[src/rtl/fft_sequencer_if.sv]
// Signal bundle between the FFT run controller, its host and the stage controller.
// The controller takes the slave side; the host/stage-controller side takes master.
interface fft_sequencer_if #(
    parameter int unsigned NUMSTAGES = 5
);
    logic                 start;
    logic                 abort;
    logic                 stage_done;
    logic                 ld_data;
    logic [NUMSTAGES-3:0] ld_addr;
    logic                 stage_en;
    logic [2:0]           stage_num;
    logic                 out_valid;
    logic [NUMSTAGES-3:0] out_addr;
    logic                 busy;
    logic                 done;
    logic                 err;

    modport master (
        output start, abort, stage_done,
        input  ld_data, ld_addr, stage_en, stage_num, out_valid, out_addr, busy, done, err
    );

    modport slave (
        input  start, abort, stage_done,
        output ld_data, ld_addr, stage_en, stage_num, out_valid, out_addr, busy, done, err
    );
endinterface

[src/rtl/fft_sequencer.sv]
// Run controller for the radix-2 FFT core: load phase, NUMSTAGES butterfly stages
// separated by one-cycle gaps, unload phase, with stage watchdog and host abort.
module fft_sequencer #(
    parameter int unsigned NUMSTAGES     = 5,
    parameter int unsigned XFER_CYCLES   = 8,
    parameter int unsigned STAGE_TIMEOUT = 16
) (
    input logic            clk,
    input logic            rst_n,
    fft_sequencer_if.slave bus
);
    localparam int unsigned AW = NUMSTAGES - 2;
    localparam int unsigned WW = $clog2(STAGE_TIMEOUT);
    localparam logic [AW-1:0] LastAddr  = AW'(XFER_CYCLES - 1);
    localparam logic [WW-1:0] WdogLast  = WW'(STAGE_TIMEOUT - 1);
    localparam logic [2:0]    LastStage = 3'(NUMSTAGES - 1);

    typedef enum logic [2:0] {
        StIdle,
        StLoad,
        StStage,
        StGap,
        StUnload,
        StDone
    } state_e;

    state_e        state_q, state_d;
    logic [AW-1:0] cnt_q, cnt_d;
    logic [WW-1:0] wdog_q, wdog_d;
    logic [2:0]    stage_num_q, stage_num_d;
    logic          err_q, err_d;

    always_comb begin
        state_d     = state_q;
        cnt_d       = '0;
        wdog_d      = '0;
        stage_num_d = stage_num_q;
        err_d       = err_q;

        unique case (state_q)
            StIdle: begin
                if (bus.start && !bus.abort) begin
                    state_d = StLoad;
                    err_d   = 1'b0;
                end
            end
            StLoad: begin
                if (cnt_q == LastAddr) begin
                    state_d = StStage;
                end else begin
                    cnt_d = cnt_q + 1'b1;
                end
            end
            StStage: begin
                // stage_done wins over a watchdog expiry in the same cycle
                if (bus.stage_done) begin
                    state_d = StGap;
                end else if (wdog_q == WdogLast) begin
                    state_d = StIdle;
                    err_d   = 1'b1;
                end else begin
                    wdog_d = wdog_q + 1'b1;
                end
            end
            StGap: begin
                if (stage_num_q == LastStage) begin
                    state_d = StUnload;
                end else begin
                    state_d     = StStage;
                    stage_num_d = stage_num_q + 3'd1;
                end
            end
            StUnload: begin
                if (cnt_q == LastAddr) begin
                    state_d = StDone;
                end else begin
                    cnt_d = cnt_q + 1'b1;
                end
            end
            StDone: begin
                state_d = StIdle;
            end
            default: begin
                state_d = StIdle;
            end
        endcase

        if (state_q != StIdle && bus.abort) begin
            state_d = StIdle;
            err_d   = err_q;
        end

        if (state_d == StIdle) begin
            stage_num_d = '0;
        end
    end

    always_ff @(posedge clk) begin
        if (!rst_n) begin
            state_q     <= StIdle;
            cnt_q       <= '0;
            wdog_q      <= '0;
            stage_num_q <= '0;
            err_q       <= 1'b0;
        end else begin
            state_q     <= state_d;
            cnt_q       <= cnt_d;
            wdog_q      <= wdog_d;
            stage_num_q <= stage_num_d;
            err_q       <= err_d;
        end
    end

    assign bus.ld_data   = (state_q == StLoad);
    assign bus.ld_addr   = (state_q == StLoad) ? cnt_q : '0;
    assign bus.stage_en  = (state_q == StStage);
    assign bus.stage_num = stage_num_q;
    assign bus.out_valid = (state_q == StUnload);
    assign bus.out_addr  = (state_q == StUnload) ? cnt_q : '0;
    assign bus.busy      = (state_q != StIdle);
    assign bus.done      = (state_q == StDone);
    assign bus.err       = err_q;
endmodule
[src/flat_wrapper.sv]
// flat-port wrapper written by rule: the top's interface ports become plain ports
module fft_sequencer_flat 
#(
    parameter int unsigned NUMSTAGES     = 5,
    parameter int unsigned XFER_CYCLES   = 8,
    parameter int unsigned STAGE_TIMEOUT = 16
)
  (clk, rst_n, bus_start, bus_abort, bus_stage_done, bus_ld_data, bus_ld_addr, bus_stage_en, bus_stage_num, bus_out_valid, bus_out_addr, bus_busy, bus_done, bus_err);
  fft_sequencer_if #(.NUMSTAGES(NUMSTAGES)) bus_i ();
  input logic clk;
  input logic rst_n;
  input wire logic [$bits(bus_i.start)-1:0] bus_start;
  input wire logic [$bits(bus_i.abort)-1:0] bus_abort;
  input wire logic [$bits(bus_i.stage_done)-1:0] bus_stage_done;
  output wire logic [$bits(bus_i.ld_data)-1:0] bus_ld_data;
  output wire logic [$bits(bus_i.ld_addr)-1:0] bus_ld_addr;
  output wire logic [$bits(bus_i.stage_en)-1:0] bus_stage_en;
  output wire logic [$bits(bus_i.stage_num)-1:0] bus_stage_num;
  output wire logic [$bits(bus_i.out_valid)-1:0] bus_out_valid;
  output wire logic [$bits(bus_i.out_addr)-1:0] bus_out_addr;
  output wire logic [$bits(bus_i.busy)-1:0] bus_busy;
  output wire logic [$bits(bus_i.done)-1:0] bus_done;
  output wire logic [$bits(bus_i.err)-1:0] bus_err;
  assign bus_i.start = bus_start;
  assign bus_i.abort = bus_abort;
  assign bus_i.stage_done = bus_stage_done;
  assign bus_ld_data = bus_i.ld_data;
  assign bus_ld_addr = bus_i.ld_addr;
  assign bus_stage_en = bus_i.stage_en;
  assign bus_stage_num = bus_i.stage_num;
  assign bus_out_valid = bus_i.out_valid;
  assign bus_out_addr = bus_i.out_addr;
  assign bus_busy = bus_i.busy;
  assign bus_done = bus_i.done;
  assign bus_err = bus_i.err;
  fft_sequencer #(.NUMSTAGES(NUMSTAGES), .XFER_CYCLES(XFER_CYCLES), .STAGE_TIMEOUT(STAGE_TIMEOUT)) u_core (.clk(clk), .rst_n(rst_n), .bus(bus_i));
endmodule
[config.mk]
export PLATFORM = asap7
export DESIGN_NAME = fft_sequencer_flat
export DESIGN_NICKNAME = d
export VERILOG_FILES = /design/src/rtl/fft_sequencer_if.sv /design/src/rtl/fft_sequencer.sv /design/src/flat_wrapper.sv
export SDC_FILE = /design/constraint.sdc
export NUM_CORES = 1
export LEC_CHECK = 0
export BUFFER_PORTS_ARGS = -buffer_cell BUFx2_ASAP7_75t_R
export CORE_UTILIZATION = 47
export CORNER = WC
export DETAILED_ROUTE_END_ITERATION = 10
export PLACE_DENSITY = 0.79
export SETUP_SLACK_MARGIN = 20.0
export SLEW_MARGIN = 15
export SYNTH_ARGS = -nofsm -noshare
export SYNTH_HDL_FRONTEND = slang
export SYNTH_SLANG_ARGS = --single-unit
[constraint.sdc]
# times in ps, capacitances in fF
create_clock -name clk -period 350 [get_ports clk]
set_input_delay 0 -clock clk [delete_from_list [all_inputs] [get_ports clk]]
set_output_delay 0 -clock clk [all_outputs]
set_load 10 [all_outputs]
=== Word level (Yosys, flattened, before mapping) ===
Index checks and enable logic that the tools add are counted.

* Divide/modulo/power cells: 0
* Equal/unequal tests: 11
* Reduce and logical (&&, ||, !) cells: 13
* Multiply operators: 0
* Shift operators: 0
* Muxes and demuxes: 14
* Magnitude comparators: 0
* Add/sub/neg operators: 3
* Bitwise gates (word level): 5

{| class="wikitable"
|+ Operators with widths
! cell !! count
|-
| 3-bit 2-to-1 mux || 9
|-
| 3-bit case mux with 5 select lines || 1
|-
| 3-bit equality test (second input constant) || 4
|-
| 3-bit by 1-bit adder with 3-bit output (second input constant) || 2
|-
| 3-bit by 2-bit equality test with 1-bit output (second input constant) || 2
|-
| 3-bit logical NOT || 2
|-
| 1-bit NOT || 5
|-
| 5-bit AND reduction || 1
|-
| 4-bit by 1-bit adder with 4-bit output (second input constant) || 1
|-
| 4-bit equality test (second input constant) || 1
|-
| 2-bit by 1-bit inequality test with 1-bit output (second input constant) || 2
|-
| 2-bit OR reduction || 2
|-
| 4-bit OR reduction || 1
|-
| 3-bit by 1-bit equality test with 1-bit output (second input constant) || 1
|-
| 1-bit 2-to-1 mux || 3
|-
| 3-bit nonzero test || 1
|-
| 3-bit OR reduction || 1
|-
| 1-bit logical AND || 2
|-
| 2-bit inequality test (second input constant) || 1
|-
| 1-bit case mux with 2 select lines || 1
|-
| 2-bit AND reduction || 1
|-
| 2-bit nonzero test || 1
|-
| 1-bit logical NOT || 1
|}

* Output and inout port bits: 15
* Register bits after elaboration: 14
* Memories: 0
* Logic and storage cells: 51
* Bits in writable memories: 0
* Bits of input ports: 5
* Latch bits: 0
* ROM bits: 0

=== Longest topological paths before layout ===
Gate-level depths: netlist (run 1).

* Depth in word-level cells: 7
* Gate-level depth with buffers: 6
* Gate-level depth less buffers: 6

=== Worst setup path before layout (run 1) ===
OpenSTA, ideal clock, no wires.

* Kind: reg2reg
* Start point: reg u_core.state_q[1]
* End point: reg u_core.stage_num_q[1] (netlist: u_core.bus.stage_num[1])
* Setup slack: -55.3 ps
* Cell stages (with the launch flop): 7
* Path buffers: 0
* Required time: 320.1 ps
* Arrival time: 375.4 ps
* Cells stage by stage: DFFHQNx1 > INVx2 > OR3x2 > INVx3 > AO222x2 > AO221x2 > AND4x2

* Elaborated cells on any way between the ends: 17
* Classes of those cells: 4 x eq/ne; 7 x mux; 6 x reduce/logical

{| class="wikitable"
|+ RTL lines
! element !! RTL line !! source
|-
| start, declared || fft_sequencer.sv:27 || <nowiki>state_e state_q, state_d;</nowiki>
|-
| start signal, assigned || fft_sequencer.sv:100 || <nowiki>state_q <= StIdle;</nowiki>
|-
| start signal, assigned || fft_sequencer.sv:106 || <nowiki>state_q <= state_d;</nowiki>
|-
| 3-bit by 1-bit equality test with 1-bit output || -- ||
|-
| named net bus_ld_data || flat_wrapper.sv:15 || <nowiki>output wire logic [$bits(bus_i.ld_data)-1:0] bus_ld_data;</nowiki>
|-
| 3-bit case mux with 5 select lines || fft_sequencer.sv:40 || <nowiki>unique case (state_q)</nowiki>
|-
| 3-bit 2-to-1 mux || fft_sequencer.sv:88 || <nowiki>if (state_q != StIdle && bus.abort) begin</nowiki>
|-
| 3-bit logical NOT || fft_sequencer.sv:93 || <nowiki>if (state_d == StIdle) begin</nowiki>
|-
| 2-bit OR reduction (no line) || -- ||
|-
| end signal, assigned || fft_sequencer.sv:109 || <nowiki>stage_num_q <= stage_num_d;</nowiki>
|-
| end, declared || fft_sequencer.sv:30 || <nowiki>logic [2:0] stage_num_q, stage_num_d;</nowiki>
|}

The timed path passes the listed nets, and every way through them passes these cells.
A chain may end at the register's enable or synchronous reset.

=== Worst setup path in the final report (run 1) ===
* Start point: reg u_core.state_q[2]
* End point: reg u_core.stage_num_q[1] (netlist: u_core.bus.stage_num[1])

* Cells in the longest elaborated chain, start to end: 6
* Elaborated cells on any way between the ends: 17
* Classes of those cells: 4 x eq/ne; 7 x mux; 6 x reduce/logical

{| class="wikitable"
|+ Ends and longest elaborated chain
! element !! RTL line !! source
|-
| 3-bit 2-to-1 mux || fft_sequencer.sv:58 || <nowiki>end else if (wdog_q == WdogLast) begin</nowiki>
|-
| 3-bit 2-to-1 mux || fft_sequencer.sv:56 || <nowiki>if (bus.stage_done) begin</nowiki>
|-
| 3-bit case mux with 5 select lines || fft_sequencer.sv:40 ||
|-
| 3-bit 2-to-1 mux || fft_sequencer.sv:88 ||
|-
| 3-bit logical NOT || fft_sequencer.sv:93 ||
|-
| 2-bit OR reduction (no line) || -- ||
|}

Several ways; a longest one is shown, not always the timed one.

==> flow_metrics.py, run 1 <==
metrics = {
    "timing": {
        "setup_slack_ps": -8.24,
        "tightest_slew_ps": 83.1,
        "setup_viol": 6,
        "fin_crit_sh": 1.02,
        "clock_skew_ps": 4.35,
        "hold_ws_ps": 4.90,
        "max-slew-margin-rel": 0.740,
        "rsz0062_at_grt": "true",
        "maxSlewViolCount": 0,
        "hold_viol": 0,
        "finalCriticalPeriod_ps": 358,
        "fmax_ghz": 2.79,
    },
    "placed_design": {
        "dp_cells": 159,
        "portBuffers": 19,
        "place_area_um2": 14.7,
        "dp_hpwl_um": 176,
        "place.gp.congestion": 0.502,
    },
    "clock_tree": {
        "clock_latency_ps": 62,
        "cts_max_level": 1,
        "cts-buffers-inserted": 3,
        "root_buffer": "BUFx2",
        "cts_buffer_depth": 2,
        "cts.sinks": 14,
        "tritoncts": "built",
        "clkTransAtPathRegs_ps": 39,
    },
    "worst_setup_path": {
        "crit_buf_inv": 2,
        "cp_top_family": "compound AO/OA/AOI/OAI gates",
        "critical_path.max_stage_delay_ps": 103,
        "crit_slowest_cell": "DFFHQNx1",
        "r2r_start": "u_core.state_q[2]$_SDFF_PN0_",
        "rr_worst_depth": 6,
        "cpMostUsedCell": "BUFx3",
        "reg2reg_slack_ps": -8,
        "r2r-end": "u_core.bus.stage_num[1]$_SDFFE_PP0P_",
        "crit_type": "flop to flop",
        "endpoint_kind": "flop",
        "startpoint_type": "flop",
        "cp_cell_sequence": "BUFx3 > BUFx3 > AND3x1 > AO222x2 > AO221x2 > AND4x2",
        "critPathArrivalTime_ps": 424,
        "cp.required_ps": 416,
        "crit_fanout": 4,
    },
    "synth": {
        "synth_cell_types": 25,
        "synth_seq_cells": 14,
        "synth_top_area_cell": "DFFHQNx1",
        "netlist_instances": 90,
        "synth_area_leaders": "DFFHQNx1 37%, AND2x2 8.7%, NOR2x1 6.3%",
        "synth_top_area_frac": 0.368,
        "ys_warn_count": 1,
        "syn_nets": 95,
        "synth_area_um2": 11.1,
        "synth_seq_area_share": 0.368,
        "syn_avg_cell_area_um2": 0.123,
    },
    "finish": {
        "final_util": 0.791,
        "finish.instance_area_um2": 17.5,
        "drive_gt1_frac": 0.659,
        "final_cell_mix": "30 x BUFx2, 14 x DFFHQNx1, 12 x BUFx6f",
        "diodes": 0,
        "layout_commonest_cell": "BUFx2",
        "register_area_um2": 4.08,
        "multiInputGateArea_um2": 6.74,
        "syn_to_final_growth_pct": 57.3,
        "final_cells": 172,
        "nets": 144,
        "final.fill_count": 112,
    },
    "routing": {
        "routed_wl_um": 246,
        "first_pass_iters": 4,
        "wl_m4_um": 21,
        "postRouteAntennaNets": 0,
        "drc": 0,
        "drt-initial-drc-count": 10,
        "avgRoutedWirePerCell_um": 1.43,
        "m3_length_um": 132,
        "vias": 964,
        "viasPerCell": 5.60,
        "wl_m2_um": 85,
    },
    "worst_hold_path": {
        "min_path_cells": 4,
        "min_from": "bus_abort",
        "min_to": "u_core.bus.err$_SDFFE_PN0P_",
        "min_path_type": "input port to flop",
    },
    "power": {
        "p_int_w": 0.0000542,
        "seq_power_share": 0.519,
        "peakVddDrop_mv": 2.02,
        "p_leak_nw": 318,
        "power.density_nw_per_um2": 4170,
        "switching_power_w": 0.0000183,
        "power_frac_clock": 0.313,
        "pwr-share-comb": 0.168,
        "swShare": 0.251,
    },
    "global_routing": {
        "grt_overflow": 0,
        "grt_start_max_net_pins": 9,
        "first_global_vias": 973,
        "grt_use_total": 0.0668,
        "grt_pass1_wl_um": 410,
    },
    "status": {
        "status": "finished with violations",
        "violations": "negative setup slack",
    },
    "floorplan": {
        "die_x_um": 6.86,
        "initial_utilization": 0.503,
        "fp.dieArea_um2": 47.0,
        "die_y_um": 6.86,
        "core_area_um2": 22.1,
        "num_io_pins": 20,
        "placementRows": 17,
    },
    "job": {
        "maxCapViolations": 0,
    },
}
==> worst max path at each step <==
| stage | slack [ps] | depth (start not counted) | endpoint | startpoint |
|---|---|---|---|---|
| 2_1_floorplan | -47 | 6 | u_core.bus.stage_num[1]$_SDFFE_PP0P_ | u_core.state_q[1]$_SDFF_PN0_ |
| 3_3_place_gp | 2 | 6 | u_core.bus.stage_num[0]$_SDFFE_PP0P_ | u_core.state_q[2]$_SDFF_PN0_ |
| 3_5_place_dp | 2 | 6 | u_core.bus.stage_num[1]$_SDFFE_PP0P_ | u_core.state_q[2]$_SDFF_PN0_ |
| 4_1_cts | -7 | 5 | bus_out_addr[0] | u_core.state_q[2]$_SDFF_PN0_ |
| 5_1_grt | -14 | 6 | u_core.bus.stage_num[1]$_SDFFE_PP0P_ | u_core.state_q[2]$_SDFF_PN0_ |
| 6_report | -8 | 6 | u_core.bus.stage_num[1]$_SDFFE_PP0P_ | u_core.state_q[2]$_SDFF_PN0_ |
==> timing repair <==
item / CTS / global route
endpoints found under the hold margin: 6 / 0
gates cloned: 0 / 0
pin swaps: 2 / 4
resized for setup: 34 / 14
setup buffers: 4 / 2
endpoints found under the setup margin: 11 / 17
hold buffers: 3 / 0
==> cell usage after synthesis (all sizes together) <==
| master | number |
|---|---|
| INV | 13 |
| OA31 | 1 |
| AO221 | 2 |
| XNOR2 | 1 |
| OR2 | 4 |
| OAI21 | 2 |
| OR3 | 5 |
| AO21 | 4 |
| XOR2 | 2 |
| AO222 | 1 |
| OR4 | 2 |
| NOR2 | 8 |
| BUF | 1 |
| AND4 | 7 |
| NAND2 | 2 |
| DFFHQN | 14 |
| OA21 | 2 |
| AND2 | 11 |
| AND3 | 8 |
==> layout make-up <==
type	instances	share of cell area
clock buffers	4	0.0192
inverters	13	0.0409
multi-input cells	62	0.386
flip-flops and latches	14	0.234
well taps	34	0.0568
repair buffers	45	0.263
==> cells by family (layout without fill, tap and decap cells) <==
logic type | after synthesis | in the layout | share of synthesized area
XOR/XNOR | 3 | 3 | 0.0434
AO/OA/AOI/OAI | 12 | 12 | 0.134
AND/OR/NAND/NOR | 47 | 47 | 0.392
flip-flops | 14 | 14 | 0.368
buffers and inverters | 14 | 62 | 0.0631
==> tightest hold or removal path: cells and delay by family <==
family | cells | cell delay (ps)
simple gates | 2 | 42
compound gates | 1 | 28
buf+inv | 1 | 22
==> routing by layer <==
layer	global-route usage	part of all wire	vias up
M1	-	-	402
M2	0.128	0.35	493
M3	0.141	0.54	58
M4	0.0266	0.085	11
M5	0.0280	0.033	0
M6	0	0	0
M7	0	0	-
==> flip-flops by register name (all words and copies together) (netlist names) <==
name and flops:
u_core.bus.err 1, u_core.wdog_q 4, u_core.state_q 3, u_core.cnt_q 3, u_core.bus.stage_num 3
==> power by group through the flow <==
stage	Sequential, W	Combinational [W]	Clock [W]
after CTS	0.0000377	0.0000117	0.0000230
after floorplan	0.0000394	0.00000679	0
after global routing	0.0000377	0.0000126	0.0000241
final	0.0000377	0.0000123	0.0000228
after detailed placement	0.0000395	0.00000915	0
after global placement	0.0000395	0.00000912	0
==> per-stage QoR <==
stage	total power, W	worst slack [ps]	setup TNS (ps)
2_1_floorplan	0.0000462	-46.7	-140
3_3_place_gp	0.0000486	1.94	0
3_5_place_dp	0.0000486	1.90	0
4_1_cts	0.0000724	-7.08	-31.6
5_1_grt	0.0000745	-14.1	-102
6_report	0.0000728	-8.24	-31.1
Note: power is estimated with default switching activity, not from simulation.
==> run 2: changes to the inputs <==
--- a/config.mk
+++ b/config.mk
@@ -5,10 +5,12 @@
 export SDC_FILE = /design/constraint.sdc
 export NUM_CORES = 1
 export LEC_CHECK = 0
+export ABC_CLOCK_PERIOD_IN_PS = 350
 export BUFFER_PORTS_ARGS = -buffer_cell BUFx2_ASAP7_75t_R
 export CORE_UTILIZATION = 47
 export CORNER = WC
 export DETAILED_ROUTE_END_ITERATION = 10
+export GPL_TIMING_DRIVEN = 0
 export PLACE_DENSITY = 0.79
 export SETUP_SLACK_MARGIN = 20.0
 export SLEW_MARGIN = 15
==> flow_metrics.py, run 2 (synthesis results as in run 1) <==
metrics = {
    "timing": {
        "tightest_slew_ps": 88.3,
        "rsz0062_at_grt": "true",
        "setup_tns_ps": -19.5,
        "setup_viol": 3,
        "maxSlewViolCount": 0,
        "setup_slack_ps": -14.4,
        "hold_viol": 0,
        "max-slew-margin-rel": 0.724,
        "clock_skew_ps": 5.88,
        "finalCriticalPeriod_ps": 364,
        "fmax_ghz": 2.74,
        "fin_crit_sh": 1.04,
    },
    "clock_tree": {
        "cts-buffers-inserted": 3,
        "clkTransAtPathRegs_ps": 43,
        "tritoncts": "built",
        "cts_max_level": 1,
        "cts.sinks": 14,
        "clock_latency_ps": 63,
        "cts_buffer_depth": 2,
        "root_buffer": "BUFx2",
    },
    "floorplan": {
        "core_area_um2": 22.1,
        "die_y_um": 6.86,
        "initial_utilization": 0.503,
        "fp.dieArea_um2": 47.0,
        "die_x_um": 6.86,
        "placementRows": 17,
        "num_io_pins": 20,
    },
    "power": {
        "power.density_nw_per_um2": 4370,
        "power_w": 0.0000720,
        "p_leak_nw": 283,
        "peakVddDrop_mv": 1.65,
    },
    "worst_setup_path": {
        "cp.required_ps": 397,
        "rr_worst_depth": 5,
        "r2r_start": "u_core.state_q[0]$_SDFF_PN0_",
        "crit_slowest_cell": "DFFHQNx1",
        "r2r-end": "u_core.bus.stage_num[2]$_SDFFE_PP0P_",
        "endpoint_kind": "flop",
        "critPathArrivalTime_ps": 411,
        "crit_fanout": 6,
        "reg2reg_slack_ps": -14,
        "critPathLaunch": "u_core.state_q[0]$_SDFF_PN0_",
        "startpoint_type": "flop",
        "critical_path.max_stage_delay_ps": 115,
        "crit_end": "u_core.bus.stage_num[2]$_SDFFE_PP0P_",
        "cp_cell_sequence": "BUFx3 > OR4x1 > OR2x2 > XNOR2x2 > AND3x2",
        "crit_type": "flop to flop",
    },
    "routing": {
        "wl_m2_um": 87,
        "postRouteAntennaNets": 0,
        "m3_length_um": 122,
        "drt-initial-drc-count": 9,
        "viasPerCell": 5.64,
        "topRoutingLayerUsed": "M5",
        "first_pass_iters": 2,
        "routed_wl_um": 236,
        "vias": 959,
        "drc": 0,
        "wl_m4_um": 20,
        "avgRoutedWirePerCell_um": 1.39,
    },
    "placed_design": {
        "dp_hpwl_um": 164,
        "place.gp.congestion": 0.489,
        "post-place-ws_ps": -44.8,
        "portBuffers": 19,
    },
    "finish": {
        "drive_gt1_frac": 0.640,
        "nets": 142,
        "final.fill_count": 102,
        "diodes": 0,
        "largest_register": "u_core.wdog_q",
        "largest_register_ffs": 4,
        "syn_to_final_growth_pct": 48.5,
        "final_cell_mix": "31 x BUFx2, 14 x DFFHQNx1, 11 x AND2x2",
        "layout_commonest_cell": "BUFx2",
    },
    "worst_hold_path": {
        "min_path_type": "input port to flop",
    },
    "global_routing": {
        "first_global_vias": 929,
        "grt_pass1_wl_um": 380,
        "grt_start_max_net_pins": 9,
        "grt_use_total": 0.0595,
        "grt_overflow": 0,
    },
    "job": {
        "maxCapViolations": 0,
    },
    "status": {
        "violations": "negative setup slack",
        "status": "finished with violations",
    },
}
## run 2: cell type report
cell class / instances / area [µm²] / area share
Timing Repair Buffer: 42 / 3.76 / 0.228
Tap cell: 34 / 0.991 / 0.0602
Sequential cell: 14 / 4.08 / 0.248
Buffer: 1 / 0.0875 / 0.00531
Inverter: 13 / 0.714 / 0.0434
Multi-Input combinational cell: 62 / 6.50 / 0.395
Clock buffer: 4 / 0.335 / 0.0204
## run 2: metrics by stage
stage,util,hold slack (ps),cell area (µm²),cells
after floorplan,-,3.29,11.2,90
after global placement,0.615,44.7,13.6,143
after detailed placement,0.615,46.3,13.6,143
after CTS,0.693,1.16,15.3,164
after global routing,0.747,2.64,16.5,170
final,0.747,0.651,16.5,170
## run 2: worst min path at each step
| stage | to | depth (start not counted) | startpoint | slack [ps] |
|---|---|---|---|---|
| floorplan | u_core.wdog_q[2]$_SDFF_PP0_ | 1 | rst_n | 3 |
| global placement | u_core.wdog_q[2]$_SDFF_PP0_ | 2 | rst_n | 45 |
| detailed placement | u_core.wdog_q[2]$_SDFF_PP0_ | 2 | rst_n | 46 |
| CTS | u_core.bus.err$_SDFFE_PN0P_ | 4 | bus_abort | 1 |
| global route | u_core.bus.err$_SDFFE_PN0P_ | 4 | bus_abort | 3 |
| finish | u_core.bus.err$_SDFFE_PN0P_ | 4 | bus_abort | 0.7 |
## run 2: report_power, final
part           total [W]  internal, W  switching, W
Clock          0.0000233    0.0000109     0.0000124
Combinational  0.0000108   0.00000487    0.00000568
Sequential     0.0000380    0.0000375   0.000000447
## run 2: critical path: cells and delay by family, from the launching register on
kind / cells / cell delay (ps)
DFF: 1 / 115
xor gates and xnor gates: 1 / 43
and+or+nand+nor: 3 / 145
buffers and inverters: 1 / 46
## run 2: layer usage
layer | GRT usage | vias to the layer above
M1 | - | 398
M2 | 0.127 | 489
M3 | 0.119 | 63
M4 | 0.0232 | 9
M5 | 0.0193 | 0
M6 | 0 | 0
M7 | 0 | -
## run 2: timing repair
| item | in CTS | in global routing |
|---|---|---|
| hold buffers | 3 | 0 |
| resized for setup | 8 | 23 |
| pin swaps | 4 | 5 |
| hold endpoints to repair | 6 | 0 |
| setup endpoints to repair | 16 | 18 |
| setup buffers | 14 | 6 |
